--- config.mk ---
export PLATFORM = ihp-sg13g2
export DESIGN_NAME = bcd_clk_loader_flat
export DESIGN_NICKNAME = d
export VERILOG_FILES = /design/src/rtl/clk_pkg.sv /design/src/rtl/bcd_clk_loader_if.sv /design/src/rtl/bcd_mac10.sv /design/src/rtl/bcd_clk_loader.sv /design/src/flat_wrapper.sv
export SDC_FILE = /design/constraint.sdc
export NUM_CORES = 1
export LEC_CHECK = 0
export ABC_AREA = 1
export CAP_MARGIN = 30
export CORE_ASPECT_RATIO = 0.75
export CORE_MARGIN = 22
export CORE_UTILIZATION = 46
export CTS_BUF_LIST = sg13g2_buf_2
export DETAILED_ROUTE_END_ITERATION = 8
export DONT_BUFFER_PORTS = 1
export PLACE_DENSITY_LB_ADDON = 0.05
export SYNTH_ARGS = -nofsm -noshare
export SYNTH_HDL_FRONTEND = slang
export SYNTH_SLANG_ARGS = --single-unit
--- constraint.sdc ---
create_clock -name clk -period 4.4 [get_ports clk]
set_input_delay 1.1 -clock clk [delete_from_list [all_inputs] [get_ports clk]]
set_output_delay 1.1 -clock clk [all_outputs]
set_load 0.005 [all_outputs]
--- src/rtl/clk_pkg.sv ---
// Shared widths, limits and state encoding for the BCD set-value loader.
// Also holds the digit-position helpers that mark field boundaries.
package clk_pkg;

  localparam int unsigned SEC_W  = 6;
  localparam int unsigned MIN_W  = 6;
  localparam int unsigned HOUR_W = 5;
  localparam int unsigned DAY_W  = 5;
  localparam int unsigned MON_W  = 4;
  localparam int unsigned YEAR_W = 14;
  localparam int unsigned ACC_W  = 14;

  localparam int unsigned NUM_DIGITS = 14;
  localparam int unsigned SHADOW_W   = 4 * NUM_DIGITS;

  localparam int unsigned SEC_MAX  = 59;
  localparam int unsigned MIN_MAX  = 59;
  localparam int unsigned HOUR_MAX = 23;
  localparam int unsigned DAY_MIN  = 1;
  localparam int unsigned DAY_MAX  = 31;
  localparam int unsigned MON_MIN  = 1;
  localparam int unsigned MON_MAX  = 12;

  typedef enum logic [1:0] {
    StIdle  = 2'd0,
    StConv  = 2'd1,
    StCheck = 2'd2
  } state_e;

  // Digit order: sec T,U; min T,U; hour T,U; day T,U; mon T,U; year Th,H,T,U.
  function automatic logic field_first(input logic [3:0] idx);
    return (idx <= 4'd10) && !idx[0];
  endfunction

  function automatic logic field_last(input logic [3:0] idx);
    return ((idx <= 4'd9) && idx[0]) || (idx == 4'd13);
  endfunction

endpackage

--- src/rtl/bcd_clk_loader_if.sv ---
// Set-value bus between the digit-entry UI (master) and the BCD loader (slave).
interface bcd_clk_loader_if;
  import clk_pkg::*;

  logic              start;
  logic [7:0]        digit_sec;
  logic [7:0]        digit_min;
  logic [7:0]        digit_hour;
  logic [7:0]        digit_day;
  logic [7:0]        digit_mon;
  logic [15:0]       digit_year;
  logic              busy;
  logic              done;
  logic              err;
  logic [SEC_W-1:0]  sec;
  logic [MIN_W-1:0]  min;
  logic [HOUR_W-1:0] hour;
  logic [DAY_W-1:0]  day;
  logic [MON_W-1:0]  mon;
  logic [YEAR_W-1:0] year;

  modport master (
    output start, digit_sec, digit_min, digit_hour, digit_day, digit_mon, digit_year,
    input  busy, done, err, sec, min, hour, day, mon, year
  );

  modport slave (
    input  start, digit_sec, digit_min, digit_hour, digit_day, digit_mon, digit_year,
    output busy, done, err, sec, min, hour, day, mon, year
  );

endinterface

--- src/rtl/bcd_mac10.sv ---
// Shift-add decimal multiply-accumulate: res = acc * 10 + digit, truncated to 14 bits.
module bcd_mac10 (
  input  logic [13:0] acc_i,
  input  logic [3:0]  digit_i,
  output logic [13:0] res_o
);

  always_comb begin
    res_o = (acc_i << 3) + (acc_i << 1) + {10'd0, digit_i};
  end

endmodule

--- src/rtl/bcd_clk_loader.sv ---
// Converts captured BCD set values to binary one digit per clock, range-checks them and
// loads all six time fields atomically only when the whole entry is valid.
module bcd_clk_loader
  import clk_pkg::*;
#(
  parameter bit          CHECK_RANGE = 1'b1,
  parameter int unsigned YEAR_MAX    = 9999
) (
  input logic             clk,
  input logic             rst_n,
  bcd_clk_loader_if.slave ld
);

  localparam logic [6:0]  SecMax  = 7'(SEC_MAX);
  localparam logic [6:0]  MinMax  = 7'(MIN_MAX);
  localparam logic [6:0]  HourMax = 7'(HOUR_MAX);
  localparam logic [6:0]  DayMin  = 7'(DAY_MIN);
  localparam logic [6:0]  DayMax  = 7'(DAY_MAX);
  localparam logic [6:0]  MonMin  = 7'(MON_MIN);
  localparam logic [6:0]  MonMax  = 7'(MON_MAX);
  localparam logic [13:0] YearMax = 14'(YEAR_MAX);

  state_e              state_q, state_d;
  logic [3:0]          idx_q, idx_d;
  logic [SHADOW_W-1:0] shadow_q, shadow_d;
  logic [ACC_W-1:0]    acc_q, acc_d;
  logic                bad_q, bad_d;
  logic                done_q, done_d;
  logic                err_q, err_d;

  // Two-digit staging is 7 bits so out-of-range values such as 99 are not aliased.
  logic [6:0]  sec_s_q, sec_s_d, min_s_q, min_s_d, hour_s_q, hour_s_d;
  logic [6:0]  day_s_q, day_s_d, mon_s_q, mon_s_d;
  logic [13:0] year_s_q, year_s_d;

  logic [SEC_W-1:0]  sec_q, sec_d;
  logic [MIN_W-1:0]  min_q, min_d;
  logic [HOUR_W-1:0] hour_q, hour_d;
  logic [DAY_W-1:0]  day_q, day_d;
  logic [MON_W-1:0]  mon_q, mon_d;
  logic [YEAR_W-1:0] year_q, year_d;

  logic [3:0]       nib [16];
  logic [3:0]       digit;
  logic [ACC_W-1:0] mac_in, mac_out;
  logic             range_err;

  always_comb begin
    for (int i = 0; i < 16; i++) nib[i] = '0;
    for (int i = 0; i < NUM_DIGITS; i++) nib[i] = shadow_q[SHADOW_W-1-4*i -: 4];
  end

  assign digit  = nib[idx_q];
  assign mac_in = field_first(idx_q) ? '0 : acc_q;

  bcd_mac10 u_mac (
    .acc_i   (mac_in),
    .digit_i (digit),
    .res_o   (mac_out)
  );

  always_comb begin
    range_err = bad_q;
    if (CHECK_RANGE) begin
      range_err = bad_q || (sec_s_q > SecMax) || (min_s_q > MinMax) || (hour_s_q > HourMax) ||
                  (day_s_q < DayMin) || (day_s_q > DayMax) ||
                  (mon_s_q < MonMin) || (mon_s_q > MonMax) || (year_s_q > YearMax);
    end
  end

  always_comb begin
    state_d  = state_q;
    idx_d    = idx_q;
    shadow_d = shadow_q;
    acc_d    = acc_q;
    bad_d    = bad_q;
    done_d   = 1'b0;
    err_d    = err_q;
    sec_s_d  = sec_s_q;
    min_s_d  = min_s_q;
    hour_s_d = hour_s_q;
    day_s_d  = day_s_q;
    mon_s_d  = mon_s_q;
    year_s_d = year_s_q;
    sec_d    = sec_q;
    min_d    = min_q;
    hour_d   = hour_q;
    day_d    = day_q;
    mon_d    = mon_q;
    year_d   = year_q;

    unique case (state_q)
      StIdle: begin
        if (ld.start) begin
          shadow_d = {ld.digit_sec, ld.digit_min, ld.digit_hour, ld.digit_day, ld.digit_mon,
                      ld.digit_year};
          err_d    = 1'b0;
          bad_d    = 1'b0;
          idx_d    = 4'd0;
          state_d  = StConv;
        end
      end
      StConv: begin
        acc_d = mac_out;
        if (digit > 4'd9) bad_d = 1'b1;
        if (field_last(idx_q)) begin
          case (idx_q)
            4'd1:    sec_s_d  = mac_out[6:0];
            4'd3:    min_s_d  = mac_out[6:0];
            4'd5:    hour_s_d = mac_out[6:0];
            4'd7:    day_s_d  = mac_out[6:0];
            4'd9:    mon_s_d  = mac_out[6:0];
            default: year_s_d = mac_out;
          endcase
        end
        if (idx_q == 4'(NUM_DIGITS - 1)) begin
          state_d = StCheck;
        end else begin
          idx_d = idx_q + 4'd1;
        end
      end
      StCheck: begin
        done_d  = 1'b1;
        err_d   = range_err;
        state_d = StIdle;
        if (!range_err) begin
          sec_d  = sec_s_q[SEC_W-1:0];
          min_d  = min_s_q[MIN_W-1:0];
          hour_d = hour_s_q[HOUR_W-1:0];
          day_d  = day_s_q[DAY_W-1:0];
          mon_d  = mon_s_q[MON_W-1:0];
          year_d = year_s_q;
        end
      end
      default: state_d = StIdle;
    endcase
  end

  always_ff @(posedge clk or negedge rst_n) begin
    if (!rst_n) begin
      state_q  <= StIdle;
      idx_q    <= '0;
      shadow_q <= '0;
      acc_q    <= '0;
      bad_q    <= 1'b0;
      done_q   <= 1'b0;
      err_q    <= 1'b0;
      sec_s_q  <= '0;
      min_s_q  <= '0;
      hour_s_q <= '0;
      day_s_q  <= '0;
      mon_s_q  <= '0;
      year_s_q <= '0;
      sec_q    <= '0;
      min_q    <= '0;
      hour_q   <= '0;
      day_q    <= '0;
      mon_q    <= '0;
      year_q   <= '0;
    end else begin
      state_q  <= state_d;
      idx_q    <= idx_d;
      shadow_q <= shadow_d;
      acc_q    <= acc_d;
      bad_q    <= bad_d;
      done_q   <= done_d;
      err_q    <= err_d;
      sec_s_q  <= sec_s_d;
      min_s_q  <= min_s_d;
      hour_s_q <= hour_s_d;
      day_s_q  <= day_s_d;
      mon_s_q  <= mon_s_d;
      year_s_q <= year_s_d;
      sec_q    <= sec_d;
      min_q    <= min_d;
      hour_q   <= hour_d;
      day_q    <= day_d;
      mon_q    <= mon_d;
      year_q   <= year_d;
    end
  end

  assign ld.busy = (state_q != StIdle);
  assign ld.done = done_q;
  assign ld.err  = err_q;
  assign ld.sec  = sec_q;
  assign ld.min  = min_q;
  assign ld.hour = hour_q;
  assign ld.day  = day_q;
  assign ld.mon  = mon_q;
  assign ld.year = year_q;

endmodule

--- src/flat_wrapper.sv ---
// flat-port wrapper written by rule: the top's interface ports become plain ports
module bcd_clk_loader_flat import clk_pkg::*;
#(
  parameter bit          CHECK_RANGE = 1'b1,
  parameter int unsigned YEAR_MAX    = 9999
)
  (clk, rst_n, ld_start, ld_digit_sec, ld_digit_min, ld_digit_hour, ld_digit_day, ld_digit_mon, ld_digit_year, ld_busy, ld_done, ld_err, ld_sec, ld_min, ld_hour, ld_day, ld_mon, ld_year);
  bcd_clk_loader_if ld_i ();
  input logic clk;
  input logic rst_n;
  input wire logic [$bits(ld_i.start)-1:0] ld_start;
  input wire logic [$bits(ld_i.digit_sec)-1:0] ld_digit_sec;
  input wire logic [$bits(ld_i.digit_min)-1:0] ld_digit_min;
  input wire logic [$bits(ld_i.digit_hour)-1:0] ld_digit_hour;
  input wire logic [$bits(ld_i.digit_day)-1:0] ld_digit_day;
  input wire logic [$bits(ld_i.digit_mon)-1:0] ld_digit_mon;
  input wire logic [$bits(ld_i.digit_year)-1:0] ld_digit_year;
  output wire logic [$bits(ld_i.busy)-1:0] ld_busy;
  output wire logic [$bits(ld_i.done)-1:0] ld_done;
  output wire logic [$bits(ld_i.err)-1:0] ld_err;
  output wire logic [$bits(ld_i.sec)-1:0] ld_sec;
  output wire logic [$bits(ld_i.min)-1:0] ld_min;
  output wire logic [$bits(ld_i.hour)-1:0] ld_hour;
  output wire logic [$bits(ld_i.day)-1:0] ld_day;
  output wire logic [$bits(ld_i.mon)-1:0] ld_mon;
  output wire logic [$bits(ld_i.year)-1:0] ld_year;
  assign ld_i.start = ld_start;
  assign ld_i.digit_sec = ld_digit_sec;
  assign ld_i.digit_min = ld_digit_min;
  assign ld_i.digit_hour = ld_digit_hour;
  assign ld_i.digit_day = ld_digit_day;
  assign ld_i.digit_mon = ld_digit_mon;
  assign ld_i.digit_year = ld_digit_year;
  assign ld_busy = ld_i.busy;
  assign ld_done = ld_i.done;
  assign ld_err = ld_i.err;
  assign ld_sec = ld_i.sec;
  assign ld_min = ld_i.min;
  assign ld_hour = ld_i.hour;
  assign ld_day = ld_i.day;
  assign ld_mon = ld_i.mon;
  assign ld_year = ld_i.year;
  bcd_clk_loader #(.CHECK_RANGE(CHECK_RANGE), .YEAR_MAX(YEAR_MAX)) u_core (.clk(clk), .rst_n(rst_n), .ld(ld_i));
endmodule
Word level (Yosys, flattened, before mapping)
Cells that the tools add are included.

word-level totals
  output and inout bits = 43
  word-level logic and storage cells = 93
  input bits = 59
  register bits after elaboration = 167

operators by class
  equality and inequality tests = 12
  reduce and logical (&&, ||, !) cells = 29
  add/sub/neg operators = 3
  bitwise operators = 3
  multiplexer cells = 15
  order comparisons = 12

operators by type and width
  operator                                                                          number
  3-bit AND reduction                                                               8
  4-bit binary-select mux with 4-bit select                                         1
  4-bit 2-to-1 mux                                                                  4
  14-bit adder                                                                      1
  14-bit by 4-bit adder with 14-bit output                                          1
  14-bit greater-than comparator (second input constant)                            1
  7-bit by 5-bit greater-than comparator with 1-bit output (second input constant)  2
  7-bit by 6-bit greater-than comparator with 1-bit output (second input constant)  2
  7-bit by 1-bit < comparator with 1-bit output (second input constant)             2
  13-bit 2-to-1 mux                                                                 1
  1-bit logical OR                                                                  9
  4-bit by 3-bit == test with 1-bit output (second input constant)                  2
  4-bit == test (second input constant)                                             2
  4-bit less-or-equal comparator (second input constant)                            2
  4-bit one-hot mux with 2 select lines                                             1
  2-bit AND reduction                                                               4
  7-bit by 4-bit greater-than comparator with 1-bit output (second input constant)  1
  2-bit nonzero test                                                                3
  5-bit >= comparator (second input constant)                                       1
  4-bit NOT with 5-bit output                                                       1
  5-bit OR reduction                                                                1
  4-bit by 1-bit adder with 4-bit output (second input constant)                    1
  4-bit by 1-bit == test with 1-bit output (second input constant)                  1
  4-bit by 2-bit == test with 1-bit output (second input constant)                  1
  13 further kinds                                                                  21

Logic depth before layout (Yosys ltp)
Gate-level depths: netlist of run 1.

  depth in word-level cells = 11
  gate-level depth with buffers = 27
  gate-level depth less buffers = 26

Cells and area by module
Synthesis of run 1 repeated with hierarchy kept, for this count alone.

unflattened totals
  cell total of the unflattened synthesis = 877
  area, all modules = 15077.4 µm²

modules (own cells, without submodules)
  module          seq. area each (µm²)  cells each  area each (µm²)  instances
  bcd_clk_loader  8230.1                759         13945.3          1
  bcd_mac10       0.0                   118         1132.2           1

Least setup slack after synthesis of run 1
OpenSTA, ideal clock, no wires.

  path type = in2reg
  from = input ld_start
  to = register u_core.shadow_q[45]
  path buffers = 2
  slack = 2.517 ns
  arrival = 1.762 ns
  data required time = 4.278 ns
  setup time = 0.122 ns
  stages = 4
  cell sequence = nand2_1 -> buf_1 -> buf_1 -> mux2_1

between the ends
  longest elaborated chain between the ends = 1

RTL lines
  item                           RTL line               source
  start, declared                flat_wrapper.sv:11     input wire logic [$bits(ld_i.start)-1:0] ld_start;
  2-bit AND reduction (no line)  -
  end signal, assigned           bcd_clk_loader.sv:163  shadow_q <= shadow_d;
  end, declared                  bcd_clk_loader.sv:25   logic [SHADOW_W-1:0] shadow_q, shadow_d;

Every way passes these cells.
A chain may end at the register's enable or synchronous reset.

Worst setup path after layout of run 1
  from = register u_core.idx_q[0]
  to = register u_core.year_s_q[12]

between the ends
  longest elaborated chain between the ends = 5
  elaborated cells between the ends (all ways) = 22
  classes of those cells = add/sub: 2; order compare: 2; eq/ne: 6; mux: 4; bitwise: 2; reduce/logical: 6

RTL lines
  item                                                                            RTL line                                    source
  start, declared                                                                 bcd_clk_loader.sv:24                        logic [3:0] idx_q, idx_d;
  start signal, assigned                                                          bcd_clk_loader.sv:162                       idx_q <= idx_d;
  4-bit less-or-equal comparator (tied with other cells)                          clk_pkg.sv:32                               return (idx <= 4'd10) && !idx[0];
  1-bit logical AND or 4-bit binary-select mux with 4-bit select (tied branches)  clk_pkg.sv:32, bcd_clk_loader.sv:53
  13-bit 2-to-1 mux or 4-bit 2-to-1 mux (tied branches)                           bcd_clk_loader.sv:54, bcd_clk_loader.sv:53
  14-bit adder or 4-bit 2-to-1 mux (tied branches)                                bcd_mac10.sv:9, bcd_clk_loader.sv:53
  14-bit by 4-bit adder with 14-bit output                                        bcd_mac10.sv:9                              res_o = (acc_i << 3) + (acc_i << 1) + {10'd0, digit_i};
  end signal, assigned                                                            bcd_clk_loader.sv:173                       year_s_q <= year_s_d;
  end, declared                                                                   bcd_clk_loader.sv:34                        logic [13:0] year_s_q, year_s_d;

Parallel ways exist; a longest one is shown, timed or not. The select of a mux whose other input is x is not followed.

==> results of run 1 <==
-- logic make-up (layout without fill, tap and decap cells) --
family,after synthesis,in the layout,synth area share (%)
simple gates,308,308,17.8
compound gates,139,139,9.05
xor+xnor,12,12,1.23
mux,67,67,8.59
buf+inv,104,170,5.51
flops,167,167,57.8
-- worst paths after layout --
check	startpoint	depth (start not counted)	slack, ns	end
worst max register to register	u_core.idx_q[0]$_DFFE_PN0P_	25	1.94	u_core.year_s_q[12]$_DFFE_PN0P_
worst min register to register	u_core.year_s_q[12]$_DFFE_PN0P_	2	0.31	u_core.year_s_q[12]$_DFFE_PN0P_
max in group asynchronous	rst_n	0	3.48	u_core.day_s_q[1]$_DFFE_PN0P_
min in group asynchronous	rst_n	0	0.78	u_core.ld.year[9]$_DFFE_PN0P_
worst min-delay path	u_core.year_s_q[12]$_DFFE_PN0P_	2	0.31	u_core.year_s_q[12]$_DFFE_PN0P_
worst max-delay path	u_core.idx_q[0]$_DFFE_PN0P_	25	1.94	u_core.year_s_q[12]$_DFFE_PN0P_
-- worst max-delay path: stages (launching register included) --
cell	delay, ns
sg13g2_dfrbpq_1	0.26
sg13g2_buf_1	0.23
sg13g2_buf_1	0.19
sg13g2_buf_1	0.17
sg13g2_nand2_1	0.07
sg13g2_a21oi_1	0.10
sg13g2_a21oi_1	0.07
sg13g2_nand2_2	0.07
sg13g2_nand2_2	0.05
sg13g2_nand2_2	0.04
sg13g2_nand2_2	0.06
sg13g2_o21ai_1	0.17
sg13g2_nand2_2	0.08
sg13g2_nand2_2	0.05
sg13g2_nand2_2	0.05
sg13g2_nand2_2	0.05
sg13g2_nand2_2	0.05
sg13g2_nand2_2	0.04
sg13g2_nand3_1	0.11
sg13g2_nand2_2	0.05
sg13g2_nand3_1	0.10
sg13g2_nand2_2	0.06
sg13g2_nand2_1	0.06
sg13g2_nand2_2	0.04
sg13g2_nand3_1	0.07
sg13g2_nand2_1	0.04
-- registers in the layout, summed over array words and instances (netlist names), 6 cells and up --
register,flops
u_core.hour_s_q,7
u_core.day_s_q,7
u_core.sec_s_q,7
u_core.shadow_q,56
u_core.min_s_q,7
u_core.year_s_q,14
u_core.mon_s_q,7
u_core.ld.year,14
u_core.acc_q,13
u_core.ld.sec,6
u_core.ld.min,6
-- final cells by class --
cell class,instances,share of cell area [%]
Sequential cell,167,56.1
Multi-Input combinational cell,526,35.6
Clock buffer,49,3.05
Inverter,73,2.95
Timing Repair Buffer,41,2.04
Clock inverter,7,0.261
-- through the flow --
stage	area, µm²	worst slack (ns)	util, %	hold slack, ns
final	14600	1.94	47.7	0.306
after global routing	14600	1.65	47.7	0.331
after CTS	14600	1.94	47.7	0.308
after detailed placement	14100	1.97	46.2	0.294
after global placement	14100	2.05	46.2	0.293
after floorplan	14200	2.52	-	0.269
-- routing by layer --
| metal | global-route usage, % | up-vias | share of wire [%] | routed length [µm] |
|---|---|---|---|---|
| Metal5 | 0 | - | 0 | 0 |
| Metal1 | - | 2855 | - | - |
| Metal3 | 12.5 | 56 | 48 | 12100 |
| Metal4 | 0 | 0 | 0.66 | 167 |
| Metal2 | 16.1 | 2517 | 52 | 13100 |
-- placed cells by master (no fill, tap or decap), types with 10 or more instances in the layout --
cell type,instances
sg13g2_nand2_2,29
sg13g2_o21ai_1,54
sg13g2_buf_2,49
sg13g2_nand3_1,28
sg13g2_nor2_1,113
sg13g2_nor2b_1,16
sg13g2_a21oi_1,78
sg13g2_nand2b_1,10
sg13g2_inv_1,74
sg13g2_nor3_1,10
sg13g2_mux2_1,67
sg13g2_dfrbpq_1,167
sg13g2_nand2_1,85
sg13g2_buf_1,41
==> run_results.csv, run 1 <==
group,metric,value,unit
layout,layout.cells.non_filler,863,
clocking,resized_gates_after_cts,0,
layout,fin_nets,917,
route,route.final.wire_length,25.4,mm
layout,num_antenna_cells,0,
yosys,yosysMostFrequentCell,"sg13g2_dfrbpq_1",
layout,area_growth,3.04,%
clocking,clk-insertion-delay-late,0.44,ns
clocking,clock_tree.buffer_depth,3,
grt,grt_pass1_wl,39.8,mm
route,drt_iter0_markers,249,
worst_setup_path,maximum_fanout_along_the_worst_path,8,
clocking,cts.sinks,167,
yosys,synth_cells,797,
placed_design,gp_congestion,0.523,
layout,area_of_the_multi_input_gates,5200,µm²
die,nWellTaps,0,
route,drt_pre_antenna_iters,4,
sta,setup_total_negative_slack,0,ns
yosys,yosysUniqueCellTypes,30,
worst_setup_path,critPathRequiredTime,4.70,ns
layout,fillCellCount,1801,
clocking,worst_setup_hold_path_clk_slew,0.07,ns
sta,finalHoldViolations,0,
die,die_area,48300,µm²
yosys,synth_area_leaders,"sg13g2_dfrbpq_1 58%, sg13g2_mux2_1 8.6%, sg13g2_nor2_1 5.8%, sg13g2_a21oi_1 5.0%, sg13g2_nand2_1 4.4%",
die,initial_core_util,46.3,%
grt,grt_max_degree,168,
yosys,avgSynthCellArea,17.8,µm²
yosys,synth-seq-cells,167,
worst_setup_path,startpoint_type,"register",
flow_run,cap_violations,0,
clocking,htree_num_levels,5,
layout,regArea,8180,µm²
yosys,postSynth.topFlopCell,"sg13g2_dfrbpq_1",
route,vias_per_cell,6.29,
worst_setup_path,worst-setup-path-type,"register to register",
status,failing_checks,"max-fanout violations",
grt,global_route.usage.total,7.07,%
clocking,holdBufCountCts,0,
yosys,synth_seq_area_share,57.8,%
route,antenna_left,0,
hold_path,worst_hold_path_type,"register to register",
sta,worst_clock_skew,0.0297,ns
worst_setup_path,worst_setup_path_end_kind,"register",
die,num_rows,40,
layout,drive_gt1_share,10.8,%
sta,period_needed,2.46,ns
die,ioPinCount,102,
yosys,cell_taking_the_most_area_after_synthesis,"sg13g2_dfrbpq_1",
grt,first_global_vias,5866,
sta,timing_worst_slew_pin_value,0.532,ns
yosys,total_standard_cell_area_after_synthesis,14200,µm²
grt,antenna_found_initial,0,
die,die_width,247,µm
placed_design,place.detailed.hpwl,18.7,mm
die,placeableCoreArea,30600,µm²
route,drcViolationCount,0,
placed_design,io_buffer_count,0,
sta,rsz0062_at_grt,"false",
clocking,ctsRootBufferMaster,"sg13g2_buf_2",
sta,fmax,406,MHz
clocking,numCtsBuffers,49,
status,run_status,"finished with violations",
yosys,postSynthNetCount,856,
route,via_count,5428,
clocking,cts_tree,"done",
grt,gr-total-overflow,0,
yosys,synth_top_area_share,57.8,%
sta,timing.slew.headroom,78.8,%
sta,drv_fanout,1,
die,fp.dieH,196,µm
clocking,cts_setup_buffers,0,
route,avgRoutedWirePerCell,29.4,µm
sta,timing_max_transition_violations_final,0,
worst_setup_path,critPathArrivalTime,2.76,ns
yosys,yosysWarningCount,1,
yosys,synth_top_cells_by_count,"167 x sg13g2_dfrbpq_1, 113 x sg13g2_nor2_1, 85 x sg13g2_nand2_1",
placed_design,dp.cells,807,
sta,fin_crit_sh,56.0,%
sta,setup-violations-final,0,
Power of run 1 is not shown: default switching activity piles up to over one toggle a cycle in this logic, so the estimate is an artifact.
==> inputs of run 2 (changes only) <==
--- a/config.mk
+++ b/config.mk
@@ -5,7 +5,7 @@
 export SDC_FILE = /design/constraint.sdc
 export NUM_CORES = 1
 export LEC_CHECK = 0
-export ABC_AREA = 1
+export ABC_AREA = 0
 export CAP_MARGIN = 30
 export CORE_ASPECT_RATIO = 0.75
 export CORE_MARGIN = 22
==> constraint.sdc (replaced) <==
create_clock -name clk -period 2.6 [get_ports clk]
set_input_delay 0.65 -clock clk [delete_from_list [all_inputs] [get_ports clk]]
set_output_delay 0.65 -clock clk [all_outputs]
set_load 0.005 [all_outputs]
==> run 2 against run 1 <==
Effect of this change: the flow still finishes with violations (max-fanout violations); critical path depth is 13 lower; non-clock buffer count increased by 24; synthesized cell count down 7.2%; synthesized area grew 6.6%; setup slack got worse by 1.6 ns; clock skew down 0.0019 ns; count of clock-buffer cells in the layout is the same; first-iteration DRC count is 2.8% lower; routed wire length is 13% higher; sequential share of layout area decreased by 3.6 points; register-to-register slack got worse by 1.6 ns; cell count fell by 7.5%; critical path type unchanged; critical endpoint is now u_core.year_s_q[10]$_DFFE_PN0P_; largest cell class unchanged; highest routed layer unchanged.
==> run_results.csv, run 2 <==
group,metric,value,unit
clocking,htree_num_levels,5,
yosys,synth_seq_area_share,54.2,%
clocking,cts.sinks,167,
layout,layout.cells.non_filler,798,
clocking,worst_setup_hold_path_clk_slew,0.07,ns
yosys,postSynth.topFlopCell,"sg13g2_dfrbpq_1",
yosys,synth_area_leaders,"sg13g2_dfrbpq_1 54%, sg13g2_mux2_1 18%, sg13g2_o21ai_1 2.9%, sg13g2_nand2_1 2.4%, sg13g2_buf_1 2.1%",
placed_design,detailed_place.area,15000,µm²
sta,rsz0062_at_grt,"false",
placed_design,dp.cells,737,
sta,setup_total_negative_slack,0,ns
worst_setup_path,worst_setup_path_end_kind,"register",
flow_run,cap_violations,0,
sta,setup-violations-final,0,
die,die_width,253,µm
sta,fmax,433,MHz
die,nWellTaps,0,
route,via_count,5659,
sta,timing_max_transition_violations_final,0,
grt,grt_pass1_wl,44.1,mm
status,run_status,"finished with violations",
status,failing_checks,"max-fanout violations",
layout,number_of_flip_flops_under_the_largest_register_name,56,
power,share_of_total_power_in_sequential_cells,54.0,%
route,route.final.wire_length,28.8,mm
yosys,synth-seq-cells,167,
yosys,yosysMostFrequentCell,"sg13g2_dfrbpq_1",
yosys,total_standard_cell_area_after_synthesis,15100,µm²
sta,timing.slew.headroom,80.2,%
die,initial_core_util,46.7,%
route,avgRoutedWirePerCell,36.1,µm
power,power.switching,2.84,mW
clocking,cts_tree,"done",
sta,finalHoldViolations,0,
route,antenna_left,0,
yosys,synth_cells,740,
yosys,yosysWarningCount,1,
die,ioPinCount,102,
worst_setup_path,startpoint_type,"register",
die,fp.dieH,201,µm
power,power.switching_fraction,29.8,%
grt,gr-total-overflow,0,
grt,first_global_vias,6145,
worst_setup_path,worst-setup-path-type,"register to register",
layout,drive_gt1_share,7.89,%
grt,global_route.usage.total,7.58,%
sta,fin_crit_sh,88.9,%
route,drt_iter0_markers,242,
yosys,avgSynthCellArea,20.4,µm²
clocking,clk-insertion-delay-late,0.45,ns
layout,design_area,15600,µm²
die,die_area,50900,µm²
power,ir_drop,0.0187,V
yosys,yosysUniqueCellTypes,32,
sta,timing_worst_slew_pin_value,0.496,ns
route,drcViolationCount,0,
hold_path,worst_hold_path_type,"register to register",
sta,fin_hold_ws,0.308,ns
grt,grt_max_degree,168,
die,num_rows,41,
worst_setup_path,maximum_fanout_along_the_worst_path,7,
layout,area_growth,3.18,%
clocking,holdBufCountCts,0,
power,clockPowerShare,10.5,%
die,placeableCoreArea,32400,µm²
yosys,postSynthNetCount,799,
placed_design,io_buffer_count,0,
worst_setup_path,critPathRequiredTime,2.91,ns
yosys,synth_top_cells_by_count,"167 x sg13g2_dfrbpq_1, 150 x sg13g2_mux2_1, 49 x sg13g2_nand2_1",
layout,layout_commonest_cell,"sg13g2_dfrbpq_1",
layout,max_flop_register,"u_core.shadow_q",
clocking,clock_tree.buffer_depth,3,
power,powerDensity,613,nW/µm²
placed_design,gp_congestion,0.535,
yosys,synth_top_area_share,54.2,%
layout,final_cell_mix,"166 x sg13g2_dfrbpq_1, 150 x sg13g2_mux2_1, 56 x sg13g2_buf_1",
layout,num_antenna_cells,0,
sta,drv_fanout,1,
sta,period_needed,2.31,ns
route,vias_per_cell,7.09,
clocking,numCtsBuffers,49,
worst_setup_path,critPathArrivalTime,2.62,ns
yosys,cell_taking_the_most_area_after_synthesis,"sg13g2_dfrbpq_1",
clocking,ctsRootBufferMaster,"sg13g2_buf_2",
power,leakage,1130,nW
route,drt_pre_antenna_iters,4,
power,power_frac_comb,35.5,%
power,power.internal,6.70,mW
layout,fin_nets,852,
sta,worst_clock_skew,0.0278,ns
placed_design,place.detailed.hpwl,21.1,mm
grt,antenna_found_initial,0,
==> run 2: changes by cell type after synthesis, moves of 29 or more <==
cell            delta
sg13g2_nor2_1     -75
sg13g2_inv_1      -52
sg13g2_a21oi_1    -46
sg13g2_nand2_2    -29
sg13g2_mux2_1     +83
sg13g2_nand2_1    -36
==> run 2: routing by layer <==
| metal | vias to the layer above | global-route usage (%) | routed length, µm |
|---|---|---|---|
| Metal4 | 0 | 0 | 475 |
| Metal2 | 2716 | 18.2 | 14800 |
| Metal3 | 97 | 12.8 | 13600 |
| Metal1 | 2846 | - | - |
| Metal5 | - | 0 | 0 |
==> run 2: cells by family (layout without fill, tap and decap cells) <==
| kind of cell | Yosys count | count (layout) | synth area share [%] |
|---|---|---|---|
| simple gates | 200 | 200 | 11.8 |
| flops | 167 | 167 | 54.2 |
| mux | 158 | 158 | 20.0 |
| compound gates | 107 | 107 | 7.04 |
| buf+inv | 78 | 136 | 4.04 |
| xor+xnor | 30 | 30 | 2.88 |
==> run 2: critical path, cell delays in order, from the launching register on <==
cell and delay [ns]:
sg13g2_dfrbpq_1 0.30, sg13g2_buf_1 0.19, sg13g2_mux2_1 0.22, sg13g2_and3_1 0.11
sg13g2_nor4_1 0.21, sg13g2_a22oi_1 0.16, sg13g2_or2_1 0.22, sg13g2_a22oi_1 0.12
sg13g2_buf_2 0.14, sg13g2_o21ai_1 0.07, sg13g2_a221oi_1 0.17, sg13g2_a21oi_1 0.17
sg13g2_a21oi_1 0.10
==> run 2: what timing repair did <==
| item | CTS | global route |
|---|---|---|
| endpoints found under the setup margin | 0 | 13 |
| gates resized for setup | 0 | 2 |
| setup buffers | 0 | 5 |
==> run 2: power by group through the flow <==
stage / Combinational, mW / Sequential, mW / Clock (mW)
2_1_floorplan: 2.62 / 5.01 / 0
3_3_place_gp: 3.27 / 5.22 / 0
3_5_place_dp: 3.34 / 5.23 / 0
4_1_cts: 3.35 / 5.17 / 1.01
5_1_grt: 3.77 / 5.24 / 1.11
6_report: 3.39 / 5.16 / 0.998
==> run 2: worst paths after layout <==
check / startpoint / endpoint / slack, ns / depth (start not counted)
setup / recovery: u_core.idx_q[1]$_DFFE_PN0P_ / u_core.year_s_q[10]$_DFFE_PN0P_ / 0.29 / 12
hold / removal: u_core.acc_q[12]$_DFFE_PN0P_ / u_core.acc_q[12]$_DFFE_PN0P_ / 0.31 / 2
setup reg to reg: u_core.idx_q[1]$_DFFE_PN0P_ / u_core.year_s_q[10]$_DFFE_PN0P_ / 0.29 / 12
hold reg to reg: u_core.acc_q[12]$_DFFE_PN0P_ / u_core.acc_q[12]$_DFFE_PN0P_ / 0.31 / 2
max in group asynchronous: rst_n / u_core.ld.year[7]$_DFFE_PN0P_ / 2.14 / 0
min in group asynchronous: rst_n / u_core.ld.min[0]$_DFFE_PN0P_ / 0.34 / 0
==> run 2: layout make-up <==
class / instances / area (µm²)
Fill cell: 1819 / 16800
Inverter: 15 / 81.6
Clock inverter: 7 / 38.1
Clock buffer: 49 / 445
Timing Repair Buffer: 65 / 513
Sequential cell: 167 / 8180
Multi-Input combinational cell: 495 / 6320
==> run 2: through the flow <==
step | util (%) | worst slack (ns) | total power [mW]
2_1_floorplan | - | 0.771 | 7.63
3_3_place_gp | 46.4 | 0.198 | 8.50
3_5_place_dp | 46.4 | 0.144 | 8.56
4_1_cts | 47.9 | 0.103 | 9.52
5_1_grt | 48.1 | 0.0670 | 10.1
6_report | 48.1 | 0.290 | 9.55
No activity file was read; power rests on OpenSTA's default activity.
==> inputs of run 3 (changes only) <==
--- a/config.mk
+++ b/config.mk
@@ -16,4 +16,5 @@
 export PLACE_DENSITY_LB_ADDON = 0.05
 export SYNTH_ARGS = -nofsm -noshare
 export SYNTH_HDL_FRONTEND = slang
+export SYNTH_HIERARCHICAL = 1
 export SYNTH_SLANG_ARGS = --single-unit
==> run 3 against run 2 <==
Effect of this change: the run still ends with max-fanout violations unresolved; final area increased by 1.5%; clock skew hardly changed; die area is 0.17% lower; synthesized cell count down 8.1%; maximum frequency decreased by 10%; flip-flop and latch count is the same; critical path depth rose by 4; critical endpoint is now u_core/acc_q[12]$_DFFE_PN0P_; largest power group unchanged.
==> run_results.csv, run 3 <==
group,metric,value,unit
status,run_status,"finished with violations",
status,failing_checks,"max-fanout violations",
flow_run,cap_violations,0,
layout,number_of_flip_flops_under_the_largest_register_name,56,
clocking,clock_tree.buffer_depth,3,
die,placeableCoreArea,32400,µm²
power,ir_drop,0.0122,V
worst_setup_path,timing.reg2reg.worst_path_depth,16,
sta,timing_worst_slew_pin_value,0.529,ns
die,initial_core_util,46.6,%
clocking,ctsRootBufferMaster,"sg13g2_buf_2",
grt,gr-total-overflow,0,
clocking,htree_num_levels,5,
sta,finalHoldViolations,0,
route,avgRoutedWirePerCell,34.5,µm
worst_setup_path,worst_r2r_src,"u_core/idx_q[0]$_DFFE_PN0P_",
sta,rsz0062_at_grt,"true",
grt,grt_max_degree,168,
layout,final_cell_mix,"163 x sg13g2_dfrbpq_1, 162 x sg13g2_mux2_1, 82 x sg13g2_buf_1",
worst_setup_path,critical_path.reg2reg.endpoint,"u_core/acc_q[12]$_DFFE_PN0P_",
worst_setup_path,critPathArrivalTime,2.87,ns
grt,antenna_found_initial,0,
sta,worst_clock_skew,0.0274,ns
die,die_width,253,µm
worst_setup_path,worst_setup_path_end_kind,"register",
die,die_area,50800,µm²
power,design_power_total,9.56,mW
layout,max_flop_register,"u_core/shadow_q",
placed_design,gp_congestion,0.511,
route,drcViolationCount,0,
power,power.switching_fraction,28.2,%
sta,fin_crit_sh,98.7,%
sta,fmax,390,MHz
power,share_of_total_power_in_sequential_cells,53.7,%
layout,fin_nets,842,
yosys,avgSynthCellArea,22.2,µm²
layout,drive_gt1_share,12.8,%
layout,num_antenna_cells,0,
yosys,postSynthNetCount,739,
layout,area_growth,4.97,%
grt,grt_pass1_wl,41.7,mm
worst_setup_path,critPathRequiredTime,2.91,ns
die,num_rows,41,
clocking,worst_setup_hold_path_clk_slew,0.07,ns
worst_setup_path,worst-setup-path-type,"register to register",
route,antenna_left,0,
route,vias_per_cell,6.79,
yosys,yosysWarningCount,5,
sta,worst_slack,0.0345,ns
sta,drv_fanout,1,
sta,timing.slew.headroom,78.9,%
route,route.final.wire_length,27.2,mm
worst_setup_path,setup.worst_path.end,"u_core/acc_q[12]$_DFFE_PN0P_",
worst_setup_path,flop2flop_setup_slack,0.03,ns
grt,global_route.usage.total,7.17,%
worst_setup_path,startpoint_type,"register",
yosys,synth_cells,680,
grt,first_global_vias,5730,
placed_design,place.detailed.hpwl,19.7,mm
route,via_count,5354,
die,nWellTaps,0,
placed_design,io_buffer_count,0,
sta,timing_max_transition_violations_final,0,
die,fp.dieH,201,µm
power,powerDensity,605,nW/µm²
hold_path,worst_hold_path_type,"register to register",
power,power.internal,6.86,mW
power,leakage,1120,nW
clocking,numCtsBuffers,49,
route,drt_pre_antenna_iters,4,
clocking,clk-insertion-delay-late,0.43,ns
die,ioPinCount,102,
route,drt_iter0_markers,194,
worst_setup_path,maximum_fanout_along_the_worst_path,8,
yosys,total_standard_cell_area_after_synthesis,15100,µm²
clocking,cts.sinks,167,
sta,setup-violations-final,0,
clocking,cts_tree,"done",
placed_design,place_worst_setup_slack,-0.0756,ns
sta,period_needed,2.57,ns
power,power_frac_comb,36.0,%
power,power.switching,2.70,mW
worst_setup_path,worst_setup_path_startpoint,"u_core/idx_q[0]$_DFFE_PN0P_",
layout,layout_commonest_cell,"sg13g2_dfrbpq_1",
power,clockPowerShare,10.3,%
run 3: metal layers:
| layer | GRT usage, % | vias up | wire [µm] |
|---|---|---|---|
| Metal5 | 0 | - | 0 |
| Metal2 | 16.8 | 2540 | 13700 |
| Metal1 | - | 2739 | - |
| Metal3 | 12.4 | 75 | 13000 |
| Metal4 | 0 | 0 | 417 |
run 3: worst min-delay path by stage:
stage,startpoint,endpoint,slack [ns],cells after the start
2_1_floorplan,u_core/state_q[0]$_DFFE_PN0P_,u_core/ld.done$_DFF_PN0_,0.26,1
3_3_place_gp,u_core/acc_q[9]$_DFFE_PN0P_,u_core/acc_q[9]$_DFFE_PN0P_,0.31,1
3_5_place_dp,u_core/bad_q$_DFFE_PN0P_,u_core/bad_q$_DFFE_PN0P_,0.31,2
4_1_cts,ld_digit_sec[0],u_core/shadow_q[48]$_DFFE_PN0P_,0.31,1
5_1_grt,ld_digit_min[7],u_core/shadow_q[47]$_DFFE_PN0P_,0.25,1
6_report,u_core/min_s_q[1]$_DFFE_PN0P_,u_core/min_s_q[1]$_DFFE_PN0P_,0.32,1
run 3: timing repair:
item	4_1_cts	5_1_grt
pin swaps	2	14
setup endpoints to repair	5	9
gates resized for setup	5	16
setup buffers	5	15
hold buffers	0	0
run 3: final cells by class:
class | instances | area [µm²]
Inverter | 15 | 81.6
Fill cell | 1797 | 16500
Multi-Input combinational cell | 444 | 6120
Clock inverter | 7 | 38.1
Clock buffer | 49 | 445
Sequential cell | 167 | 8190
Timing Repair Buffer | 106 | 943
run 3: power groups by stage:
| stage | sequential [mW] | combinational, mW | clock (mW) |
|---|---|---|---|
| floorplan | 5.02 | 2.60 | 0 |
| global placement | 5.21 | 3.24 | 0 |
| detailed placement | 5.20 | 3.32 | 0 |
| CTS | 5.15 | 3.34 | 1.01 |
| global route | 5.22 | 3.78 | 1.12 |
| finish | 5.13 | 3.44 | 0.986 |
run 3: through the flow:
stage	setup TNS, ns	utilization [%]	cell area [µm²]	hold slack (ns)	instances
after global placement	0	46.6	15100	0.308	712
final	0	48.9	15800	0.323	788
after floorplan	0	-	15100	0.264	680
after CTS	0	48.2	15600	0.308	773
after detailed placement	-0.144	46.6	15100	0.308	712
after global routing	-0.190	48.9	15800	0.251	788
run 3: worst max-delay path: stages, from the launching register on:
cell             delay (ns)
sg13g2_dfrbpq_2        0.25
sg13g2_buf_8           0.11
sg13g2_mux4_1          0.26
sg13g2_nand2_1         0.06
sg13g2_nand4_1         0.17
sg13g2_buf_2           0.16
sg13g2_nand2_1         0.10
sg13g2_a21o_1          0.17
sg13g2_a221oi_1        0.10
sg13g2_o21ai_1         0.19
sg13g2_nand2_1         0.13
sg13g2_o21ai_1         0.14
sg13g2_and3_2          0.19
sg13g2_a21oi_2         0.07
sg13g2_nor3_2          0.10
sg13g2_xnor2_1         0.13
sg13g2_mux2_1          0.12
